**src/rtl/axi4lite_write_slave.sv**
```systemverilog
// AXI4-Lite write slave: captures one AW and one W beat in any order, commits them
// to a local register port as a one-cycle strobe, then returns a B response.
module axi4lite_write_slave (
  input  logic        aclk,
  input  logic        aresetn,
  input  logic        awvalid,
  output logic        awready,
  input  logic [31:0] awaddr,
  input  logic [2:0]  awprot,
  input  logic        wvalid,
  output logic        wready,
  input  logic [31:0] wdata,
  input  logic [3:0]  wstrb,
  output logic        bvalid,
  input  logic        bready,
  output logic [1:0]  bresp,
  output logic        we,
  output logic [31:0] addr,
  output logic [31:0] data,
  output logic [3:0]  strb,
  input  logic        valid
);

  localparam logic [1:0] RESP_OKAY   = 2'b00;
  localparam logic [1:0] RESP_SLVERR = 2'b10;
  localparam logic [1:0] RESP_DECERR = 2'b11;

  // Decode failure outranks misalignment.
  function automatic logic [1:0] decide_resp(input logic dec_ok, input logic [1:0] addr_lsb);
    logic [1:0] r;
    if (!dec_ok) begin
      r = RESP_DECERR;
    end else if (addr_lsb != 2'b00) begin
      r = RESP_SLVERR;
    end else begin
      r = RESP_OKAY;
    end
    return r;
  endfunction

  logic        aw_full_q, aw_full_d;
  logic        w_full_q, w_full_d;
  logic        awready_q, awready_d;
  logic        wready_q, wready_d;
  logic        bvalid_q, bvalid_d;
  logic [1:0]  bresp_q, bresp_d;
  logic        we_q, we_d;
  logic [31:0] addr_q, addr_d;
  logic [31:0] data_q, data_d;
  logic [3:0]  strb_q, strb_d;

  logic        aw_hs_s, w_hs_s, commit_s;
  logic [1:0]  resp_s;
  logic        unused_awprot_s;

  assign unused_awprot_s = ^awprot;

  assign aw_hs_s  = awvalid & awready_q;
  assign w_hs_s   = wvalid & wready_q;
  assign commit_s = aw_full_q & w_full_q & ~bvalid_q;
  assign resp_s   = decide_resp(valid, addr_q[1:0]);

  // Next-state for capture flags, payload, response and readies.
  always_comb begin
    aw_full_d = aw_full_q;
    w_full_d  = w_full_q;
    bvalid_d  = bvalid_q;
    bresp_d   = bresp_q;
    we_d      = 1'b0;
    addr_d    = addr_q;
    data_d    = data_q;
    strb_d    = strb_q;

    if (aw_hs_s) begin
      addr_d    = awaddr;
      aw_full_d = 1'b1;
    end else if (commit_s) begin
      aw_full_d = 1'b0;
    end else begin
      aw_full_d = aw_full_q;
    end

    if (w_hs_s) begin
      data_d   = wdata;
      strb_d   = wstrb;
      w_full_d = 1'b1;
    end else if (commit_s) begin
      w_full_d = 1'b0;
    end else begin
      w_full_d = w_full_q;
    end

    // The local strobe fires only for an OKAY commit, in the same cycle bvalid rises.
    if (commit_s) begin
      bvalid_d = 1'b1;
      bresp_d  = resp_s;
      we_d     = (resp_s == RESP_OKAY);
    end else if (bvalid_q && bready) begin
      bvalid_d = 1'b0;
    end else begin
      bvalid_d = bvalid_q;
    end

    awready_d = ~aw_full_d & ~bvalid_d;
    wready_d  = ~w_full_d & ~bvalid_d;
  end

  // State register with asynchronous active-low reset.
  always_ff @(posedge aclk or negedge aresetn) begin
    if (!aresetn) begin
      aw_full_q <= 1'b0;
      w_full_q  <= 1'b0;
      awready_q <= 1'b0;
      wready_q  <= 1'b0;
      bvalid_q  <= 1'b0;
      bresp_q   <= 2'b00;
      we_q      <= 1'b0;
      addr_q    <= 32'd0;
      data_q    <= 32'd0;
      strb_q    <= 4'd0;
    end else begin
      aw_full_q <= aw_full_d;
      w_full_q  <= w_full_d;
      awready_q <= awready_d;
      wready_q  <= wready_d;
      bvalid_q  <= bvalid_d;
      bresp_q   <= bresp_d;
      we_q      <= we_d;
      addr_q    <= addr_d;
      data_q    <= data_d;
      strb_q    <= strb_d;
    end
  end

  assign awready = awready_q;
  assign wready  = wready_q;
  assign bvalid  = bvalid_q;
  assign bresp   = bresp_q;
  assign we      = we_q;
  assign addr    = addr_q;
  assign data    = data_q;
  assign strb    = strb_q;

endmodule

```
**config.mk**
```make
export PLATFORM = ihp-sg13g2
export DESIGN_NAME = axi4lite_write_slave
export DESIGN_NICKNAME = d
export VERILOG_FILES = /design/src/rtl/axi4lite_write_slave.sv
export SDC_FILE = /design/constraint.sdc
export NUM_CORES = 1
export LEC_CHECK = 0
export BUFFER_PORTS_ARGS = -buffer_cell sg13g2_buf_2
export CAP_MARGIN = 30
export CORE_MARGIN = 30
export CORE_UTILIZATION = 51
export DETAILED_ROUTE_END_ITERATION = 16
export GPL_ROUTABILITY_DRIVEN = 1
export GPL_TIMING_DRIVEN = 1
export PLACE_DENSITY = 0.91
export SLEW_MARGIN = 20
export SYNTH_ARGS = -nofsm -noshare
export SYNTH_HDL_FRONTEND = slang
export SYNTH_SLANG_ARGS = --single-unit
```
**constraint.sdc**
```tcl
create_clock -name aclk -period 2.1 [get_ports aclk]
set_input_delay 0.105 -clock aclk [delete_from_list [all_inputs] [get_ports aclk]]
set_output_delay 0.105 -clock aclk [all_outputs]
set_load 0.05 [all_outputs]
```
### After elaboration in Yosys (flattened, before gate mapping)

Cells that the tools add are included.

| storage, ports and cells | value |
|---|---|
| input port bits | 77 |
| logic and storage cells | 32 |
| register bits | 76 |

| operators by class | value |
|---|---|
| reductions and logical operators | 3 |
| bitwise logic cells | 10 |
| mux-type cells | 9 |

Operators by type and width:

| cell | number |
|---|---|
| two-way mux 1 bit | 7 |
| bitwise AND 1 bit | 6 |
| two-way mux 2 bit | 2 |
| NOT 1 bit | 4 |
| zero test 2 bit | 1 |
| nonzero test 2 bit | 1 |
| logical AND 1 bit | 1 |

### Longest topological paths before layout

Gate-level depths: netlist of the first run.

| depth | value |
|---|---|
| word-level depth | 6 |
| gate-level depth with buffers | 5 |

### Least setup slack after synthesis of the first run

OpenSTA, ideal clock, no wires.

| timing | value |
|---|---|
| path type | register -> register |
| start | register awready_q (netlist: awready) |
| end | register addr_q[1] (netlist: addr[1]) |
| library setup time | 0.124 ns |
| required time | 1.976 ns |
| arrival | 0.798 ns |
| path slack | 1.179 ns |
| stages on the path, launching flop included | 5 |
| path buffers | 2 |
| path through | dfrbpq_1 -> and2_1 -> buf_4 -> buf_8 -> mux2_1 |

| between the ends | value |
|---|---|
| longest elaborated chain between the ends | 1 |

RTL lines:

| what | line | text |
|---|---|---|
| from (decl) | 43 | `logic awready_q, awready_d;` |
| from (signal assigned) | 124 | `awready_q <= awready_d;` |
| bitwise AND 1 bit | 58 | `assign aw_hs_s = awvalid & awready_q;` |
| to (signal assigned) | 129 | `addr_q <= addr_d;` |
| to (decl) | 48 | `logic [31:0] addr_q, addr_d;` |

Every way passes these cells.
A chain may end at the register's enable or synchronous reset.

### Worst setup path after layout of the first run

| timing | value |
|---|---|
| start | register awready_q (netlist: awready) |
| end | register addr_q[28] (netlist: addr[28]) |

The elaborated chain is that of the path after synthesis.

==> results.py, run 1 <==
metrics = {
    "detailed_routing": {
        "totalWireLength_um": 15800,
        "vias_per_cell": 5.58,
        "drt_iter0_drc": 227,
        "wl_metal3_um": 6200,
        "drcViolationCount": 0,
        "wl_per_cell_um": 37.3,
        "firstDrtPassIters": 4,
        "metal4WireLength_um": 345,
        "wl_metal2_um": 9240,
        "vias": 2360,
        "ant_nets": 0,
    },
    "timing": {
        "maxSlewViolCount": 0,
        "max_freq_mhz": 823,
        "period_share_pct": 57.9,
        "setup_viol": 0,
        "timing_hold_violations_final": 0,
        "layout_setup_ws_ns": 0.885,
        "max_slew_margin_pct": 88.8,
        "tightest_slew_ns": 0.281,
        "drv_fanout": 1,
        "rsz0062_at_grt": "false",
        "period_minus_slack_ns": 1.22,
        "fin_hold_ws_ns": 0.0516,
        "fin_skew_ns": 0.00378,
        "tns_ns": 0,
    },
    "pwr": {
        "ir_drop_mv": 13.1,
        "power_frac_seq_pct": 47.4,
        "pwr-share-clk_pct": 14.1,
        "internal_power_mw": 4.43,
        "total_power_mw": 6.76,
        "leakagePower_nw": 202,
        "power.density_nw_per_um2": 826,
        "switching_share_pct": 34.5,
        "combPwrFrac_pct": 38.5,
        "netSwitchingPower_mw": 2.33,
    },
    "critical_path": {
        "arrival_ns": 1.42,
        "worst_setup_path_end_kind": "flip-flop",
        "worstPathMaxFanout": 8,
        "crit_type": "flip-flop to flip-flop",
        "start_kind": "flip-flop",
        "crit_required_ns": 2.31,
    },
    "final_layout": {
        "fillers": 311,
        "fin_nets": 498,
        "insertedDiodeCount": 0,
        "seqCellArea_sq_um": 3720,
        "multi_input_area_sq_um": 1380,
        "drive_gt1_share_pct": 39.7,
        "final_util_pct": 82.3,
        "syn2layout_area_growth_pct": 55.3,
    },
    "clock_tree": {
        "cts_buffers": 17,
        "clk_pin_slew_ns": 0.04,
        "clockRootBuffer": "buf_4",
        "clkSinkCount": 76,
        "clock_latency_ns": 0.33,
        "cts_tree": "done",
        "postCtsSetupBuffers": 0,
        "h-tree-depth": 4,
        "cts_buffer_depth": 2,
        "cts_resized": 0,
        "ctsHoldBuffers": 70,
    },
    "yosys": {
        "synth.most_common_cell": "dfrbpq_1",
        "synth_common_cells": "76 x dfrbpq_1, 68 x mux2_1, 5 x inv_1",
        "yosys-top-cells-area": "dfrbpq_1 71%, mux2_1 23%, buf_8 1.8%",
        "ys_ff_latch": 76,
        "synthFlopType": "dfrbpq_1",
        "syn_area_per_cell_sq_um": 30.8,
        "synthCells": 171,
        "yosysSeqAreaShare_pct": 70.6,
        "syn_nets": 248,
        "synth_cell_type_count": 16,
        "synth_largest_area_cell": "dfrbpq_1",
        "yosysTopAreaCellShare_pct": 70.6,
        "syn-cell-area_sq_um": 5270,
        "yosysWarnings": 1,
    },
    "status": {
        "status": "complete, but fails checks",
        "violations": "max-fanout violations",
    },
    "place": {
        "port_buffers": 147,
        "hpwl_um": 10800,
        "gp_congestion": 0.567,
        "dp_slack_ns": 0.946,
    },
    "grt": {
        "overflow": 0,
        "track_usage_pct": 8.09,
        "grt_pass1_wl_um": 21900,
        "grt_pass1_vias": 2484,
        "antenna_found_initial": 0,
        "grt_start_max_net_pins": 17,
    },
    "floorplan": {
        "die-area_sq_um": 26100,
        "core_area_sq_um": 9950,
        "fp.dieH_um": 162,
        "ios": 151,
        "num_tap_cells": 0,
        "rows": 26,
        "die_x_um": 162,
        "initial_core_util_pct": 53.0,
    },
    "flow_run": {
        "cap_violations": 0,
    },
    "min_path": {
        "min_path_type": "input pin to flip-flop",
    },
}
final timing paths:
kind,start,end,slack (ns),cells after the start
min in group asynchronous,aresetn,bvalid,0.38,2
max in group asynchronous,aresetn,data[19],1.09,5
worst min-delay path,awvalid,awready,0.05,3
worst min register to register,w_full_q,wready,0.28,1
worst max-delay path,awready,addr[28],0.88,4
worst max register to register,awready,addr[28],0.88,4
stage by stage:
step	area, sq um	std cells
after floorplan	5270	171
after global placement	6620	331
after detailed placement	6620	331
after CTS	8170	422
after global routing	8190	423
final	8190	423
layout by cell type, fill, tap and decap left out, drive strengths merged, types with 2 or more instances in the layout:
| master | count |
|---|---|
| nand2 | 3 |
| dlygate4sd3 | 71 |
| nor3 | 2 |
| mux2 | 68 |
| o21ai | 3 |
| buf | 185 |
| inv | 9 |
| dfrbpq | 76 |
area by class of cell:
cell class | count | area share (%)
sequential | 76 | 45.5
timing repair buffer | 239 | 32.3
inverter | 5 | 0.332
clock buffer | 17 | 4.79
clock inverter | 4 | 0.266
multi-input combinational | 82 | 16.8
worst max-delay path: stages, from the launching register on:
cell      delay, ns
dfrbpq_1       0.19
and2_1         0.15
buf_1          0.24
buf_1          0.26
mux2_1         0.24
logic make-up (layout without fill, tap and decap cells):
| kind of cell | count (synthesis) | after routing | synth area share [%] |
|---|---|---|---|
| buffers and inverters | 13 | 265 | 3.30 |
| AOI/OAI and AO/OA | 5 | 5 | 0.929 |
| muxes | 68 | 68 | 23.4 |
| DFF | 76 | 76 | 70.6 |
| and+or+nand+nor | 9 | 9 | 1.79 |
routing by layer:
metal | global-route usage [%] | part of all wire [%]
Metal5 | 0 | 0
Metal4 | 0.241 | 2.2
Metal3 | 11.3 | 39
Metal2 | 22.1 | 59
power by group through the flow:
stage	Sequential, mW	Clock, mW	Combinational [mW]
after floorplan	4.29	0	0.605
after global placement	3.17	0	2.46
after detailed placement	3.20	0	2.50
after CTS	3.19	0.954	2.58
after global routing	3.25	1.01	2.71
final	3.21	0.953	2.60
registers in the layout, indices dropped and copies added (netlist names):
| name | count |
|---|---|
| addr | 32 |
| data | 32 |
| strb | 4 |
| awready | 1 |
| bvalid | 1 |
| w_full_q | 1 |
| aw_full_q | 1 |
| bresp | 2 |
| wready | 1 |
| we | 1 |
(Power assumes the default switching activity.)
==> inputs of run 2 (changes only) <==
--- a/config.mk
+++ b/config.mk
@@ -8,11 +8,11 @@
 export BUFFER_PORTS_ARGS = -buffer_cell sg13g2_buf_2
 export CAP_MARGIN = 30
 export CORE_MARGIN = 30
-export CORE_UTILIZATION = 51
+export CORE_UTILIZATION = 47
 export DETAILED_ROUTE_END_ITERATION = 16
 export GPL_ROUTABILITY_DRIVEN = 1
 export GPL_TIMING_DRIVEN = 1
-export PLACE_DENSITY = 0.91
+export PLACE_DENSITY = 0.85
 export SLEW_MARGIN = 20
 export SYNTH_ARGS = -nofsm -noshare
 export SYNTH_HDL_FRONTEND = slang
==> constraint.sdc (replaced) <==
create_clock -name aclk -period 1.2 [get_ports aclk]
set_input_delay 0.06 -clock aclk [delete_from_list [all_inputs] [get_ports aclk]]
set_output_delay 0.06 -clock aclk [all_outputs]
set_load 0.05 [all_outputs]
==> run 2 against run 1 <==
Compared with the run above:
- critical path depth shrank 1
- fmax grew 25%
- the flow still finishes with violations (max-fanout violations)
- cell area grew 1.1%
- sequential share of layout area shrank 0.48 points
- largest power group unchanged
==> results.py, run 2 (synthesized netlist as in run 1, its figures left out) <==
metrics = {
    "pwr": {
        "pwr-share-clk_pct": 14.1,
        "combPwrFrac_pct": 38.5,
        "internal_power_mw": 7.78,
        "leakagePower_nw": 249,
        "power_frac_seq_pct": 47.4,
        "ir_drop_mv": 23.4,
        "power.density_nw_per_um2": 1430,
        "switching_share_pct": 34.2,
        "netSwitchingPower_mw": 4.04,
    },
    "clock_tree": {
        "clk_pin_slew_ns": 0.03,
        "clock_latency_ns": 0.33,
        "cts_tree": "done",
        "clockRootBuffer": "buf_4",
        "clkSinkCount": 76,
        "cts_buffers": 17,
        "cts_buffer_depth": 2,
        "h-tree-depth": 4,
        "postCtsSetupBuffers": 0,
    },
    "final_layout": {
        "syn2layout_area_growth_pct": 56.9,
        "final_cell_mix": "150 x buf_2, 76 x dfrbpq_1, 71 x dlygate4sd3_1",
        "insertedDiodeCount": 0,
        "fin_area_sq_um": 8280,
        "layout_commonest_cell": "buf_2",
        "drive_gt1_share_pct": 40.2,
        "final_util_pct": 76.8,
        "fin_nets": 503,
    },
    "min_path": {
        "min_path_type": "input pin to flip-flop",
    },
    "detailed_routing": {
        "wl_per_cell_um": 35.9,
        "vias_per_cell": 5.32,
        "wl_metal2_um": 8750,
        "wl_metal3_um": 6430,
        "drcViolationCount": 0,
        "firstDrtPassIters": 4,
        "ant_nets": 0,
        "drt_iter0_drc": 132,
        "totalWireLength_um": 15400,
        "vias": 2277,
        "metal4WireLength_um": 174,
    },
    "flow_run": {
        "cap_violations": 0,
    },
    "timing": {
        "setup_viol": 0,
        "period_share_pct": 81.2,
        "max_freq_mhz": 1030,
        "rsz0062_at_grt": "false",
        "maxSlewViolCount": 0,
        "tightest_slew_ns": 0.253,
        "drv_fanout": 1,
        "tns_ns": 0,
        "period_minus_slack_ns": 0.975,
        "timing_hold_violations_final": 0,
        "fin_skew_ns": 0.00650,
        "max_slew_margin_pct": 89.9,
    },
    "critical_path": {
        "crit_type": "flip-flop to flip-flop",
        "crit_path_max_incr_delay_ns": 0.25,
        "worst_setup_path_end_kind": "flip-flop",
        "cp_num_buf_inv": 1,
        "crit_required_ns": 1.41,
        "crit_slowest_cell": "buf_1",
        "arrival_ns": 1.18,
        "path_cells": "and2_1 > buf_1 > mux2_1",
        "critical-path-top-delay-family": "buffers and inverters",
        "start_kind": "flip-flop",
        "worstPathMaxFanout": 8,
    },
    "place": {
        "hpwl_um": 10800,
        "placed_area_sq_um": 6700,
        "port_buffers": 147,
        "gp_congestion": 0.578,
    },
    "floorplan": {
        "ios": 151,
        "die-area_sq_um": 27500,
        "fp.dieH_um": 166,
        "die_x_um": 166,
        "initial_core_util_pct": 48.9,
        "rows": 27,
        "num_tap_cells": 0,
        "core_area_sq_um": 10800,
    },
    "status": {
        "violations": "max-fanout violations",
        "status": "complete, but fails checks",
    },
    "grt": {
        "antenna_found_initial": 0,
        "grt_pass1_vias": 2571,
        "grt_pass1_wl_um": 22000,
        "track_usage_pct": 7.54,
        "overflow": 0,
        "grt_start_max_net_pins": 17,
    },
}
-- run 2: through the flow --
stage          std cells  setup WS [ns]  hold slack (ns)  total power [mW]
5_1_grt              428          0.168           0.0975              12.2
6_report             428          0.225           0.0981              11.8
4_1_cts              428          0.256           0.0915              11.8
2_1_floorplan        171          0.279            0.134              8.57
3_3_place_gp         336          0.292            0.202              9.90
3_5_place_dp         336          0.254            0.226              10.0
-- run 2: final timing paths --
kind,start,to,slack (ns),cells past startpoint
worst min register to register,w_full_q,wready,0.28,1
worst max register to register,awready,addr[24],0.23,3
worst min-delay path,wvalid,w_full_q,0.1,4
min in group asynchronous,aresetn,addr[3],0.35,2
max in group asynchronous,aresetn,data[16],0.48,4
worst max-delay path,awready,addr[24],0.23,3
-- run 2: repair_timing --
| action | 4_1_cts | 5_1_grt |
|---|---|---|
| gates resized for setup | 0 | 0 |
| hold endpoints to repair | 76 | 0 |
| hold buffers | 71 | 0 |
-- run 2: metal layers --
metal	global-route usage (%)	share of wire [%]
Metal2	19.6	57
Metal3	11.4	42
Metal4	0	1.1
Metal5	0	0
-- run 2: power by group through the flow --
stage | clock network (mW) | registers, mW | logic (mW)
6_report | 1.66 | 5.60 | 4.56
5_1_grt | 1.78 | 5.70 | 4.76
4_1_cts | 1.67 | 5.58 | 4.55
3_5_place_dp | 0 | 5.59 | 4.41
3_3_place_gp | 0 | 5.55 | 4.34
2_1_floorplan | 0 | 7.51 | 1.06
-- run 2: worst reg2reg max path: cells and delay by family, from the launching register on --
kind / cells / stage delay, ns
buffers and inverters: 1 / 0.25
muxes: 1 / 0.24
DFF: 1 / 0.19
and+or+nand+nor: 1 / 0.18
-- run 2: layout make-up --
class | count | area [sq um]
repair buffers | 244 | 2740
clock inverters | 4 | 21.8
inverters | 5 | 27.2
fillers | 380 | 2500
clock buffers | 17 | 392
multi-input cells | 82 | 1380
flip-flops and latches | 76 | 3720
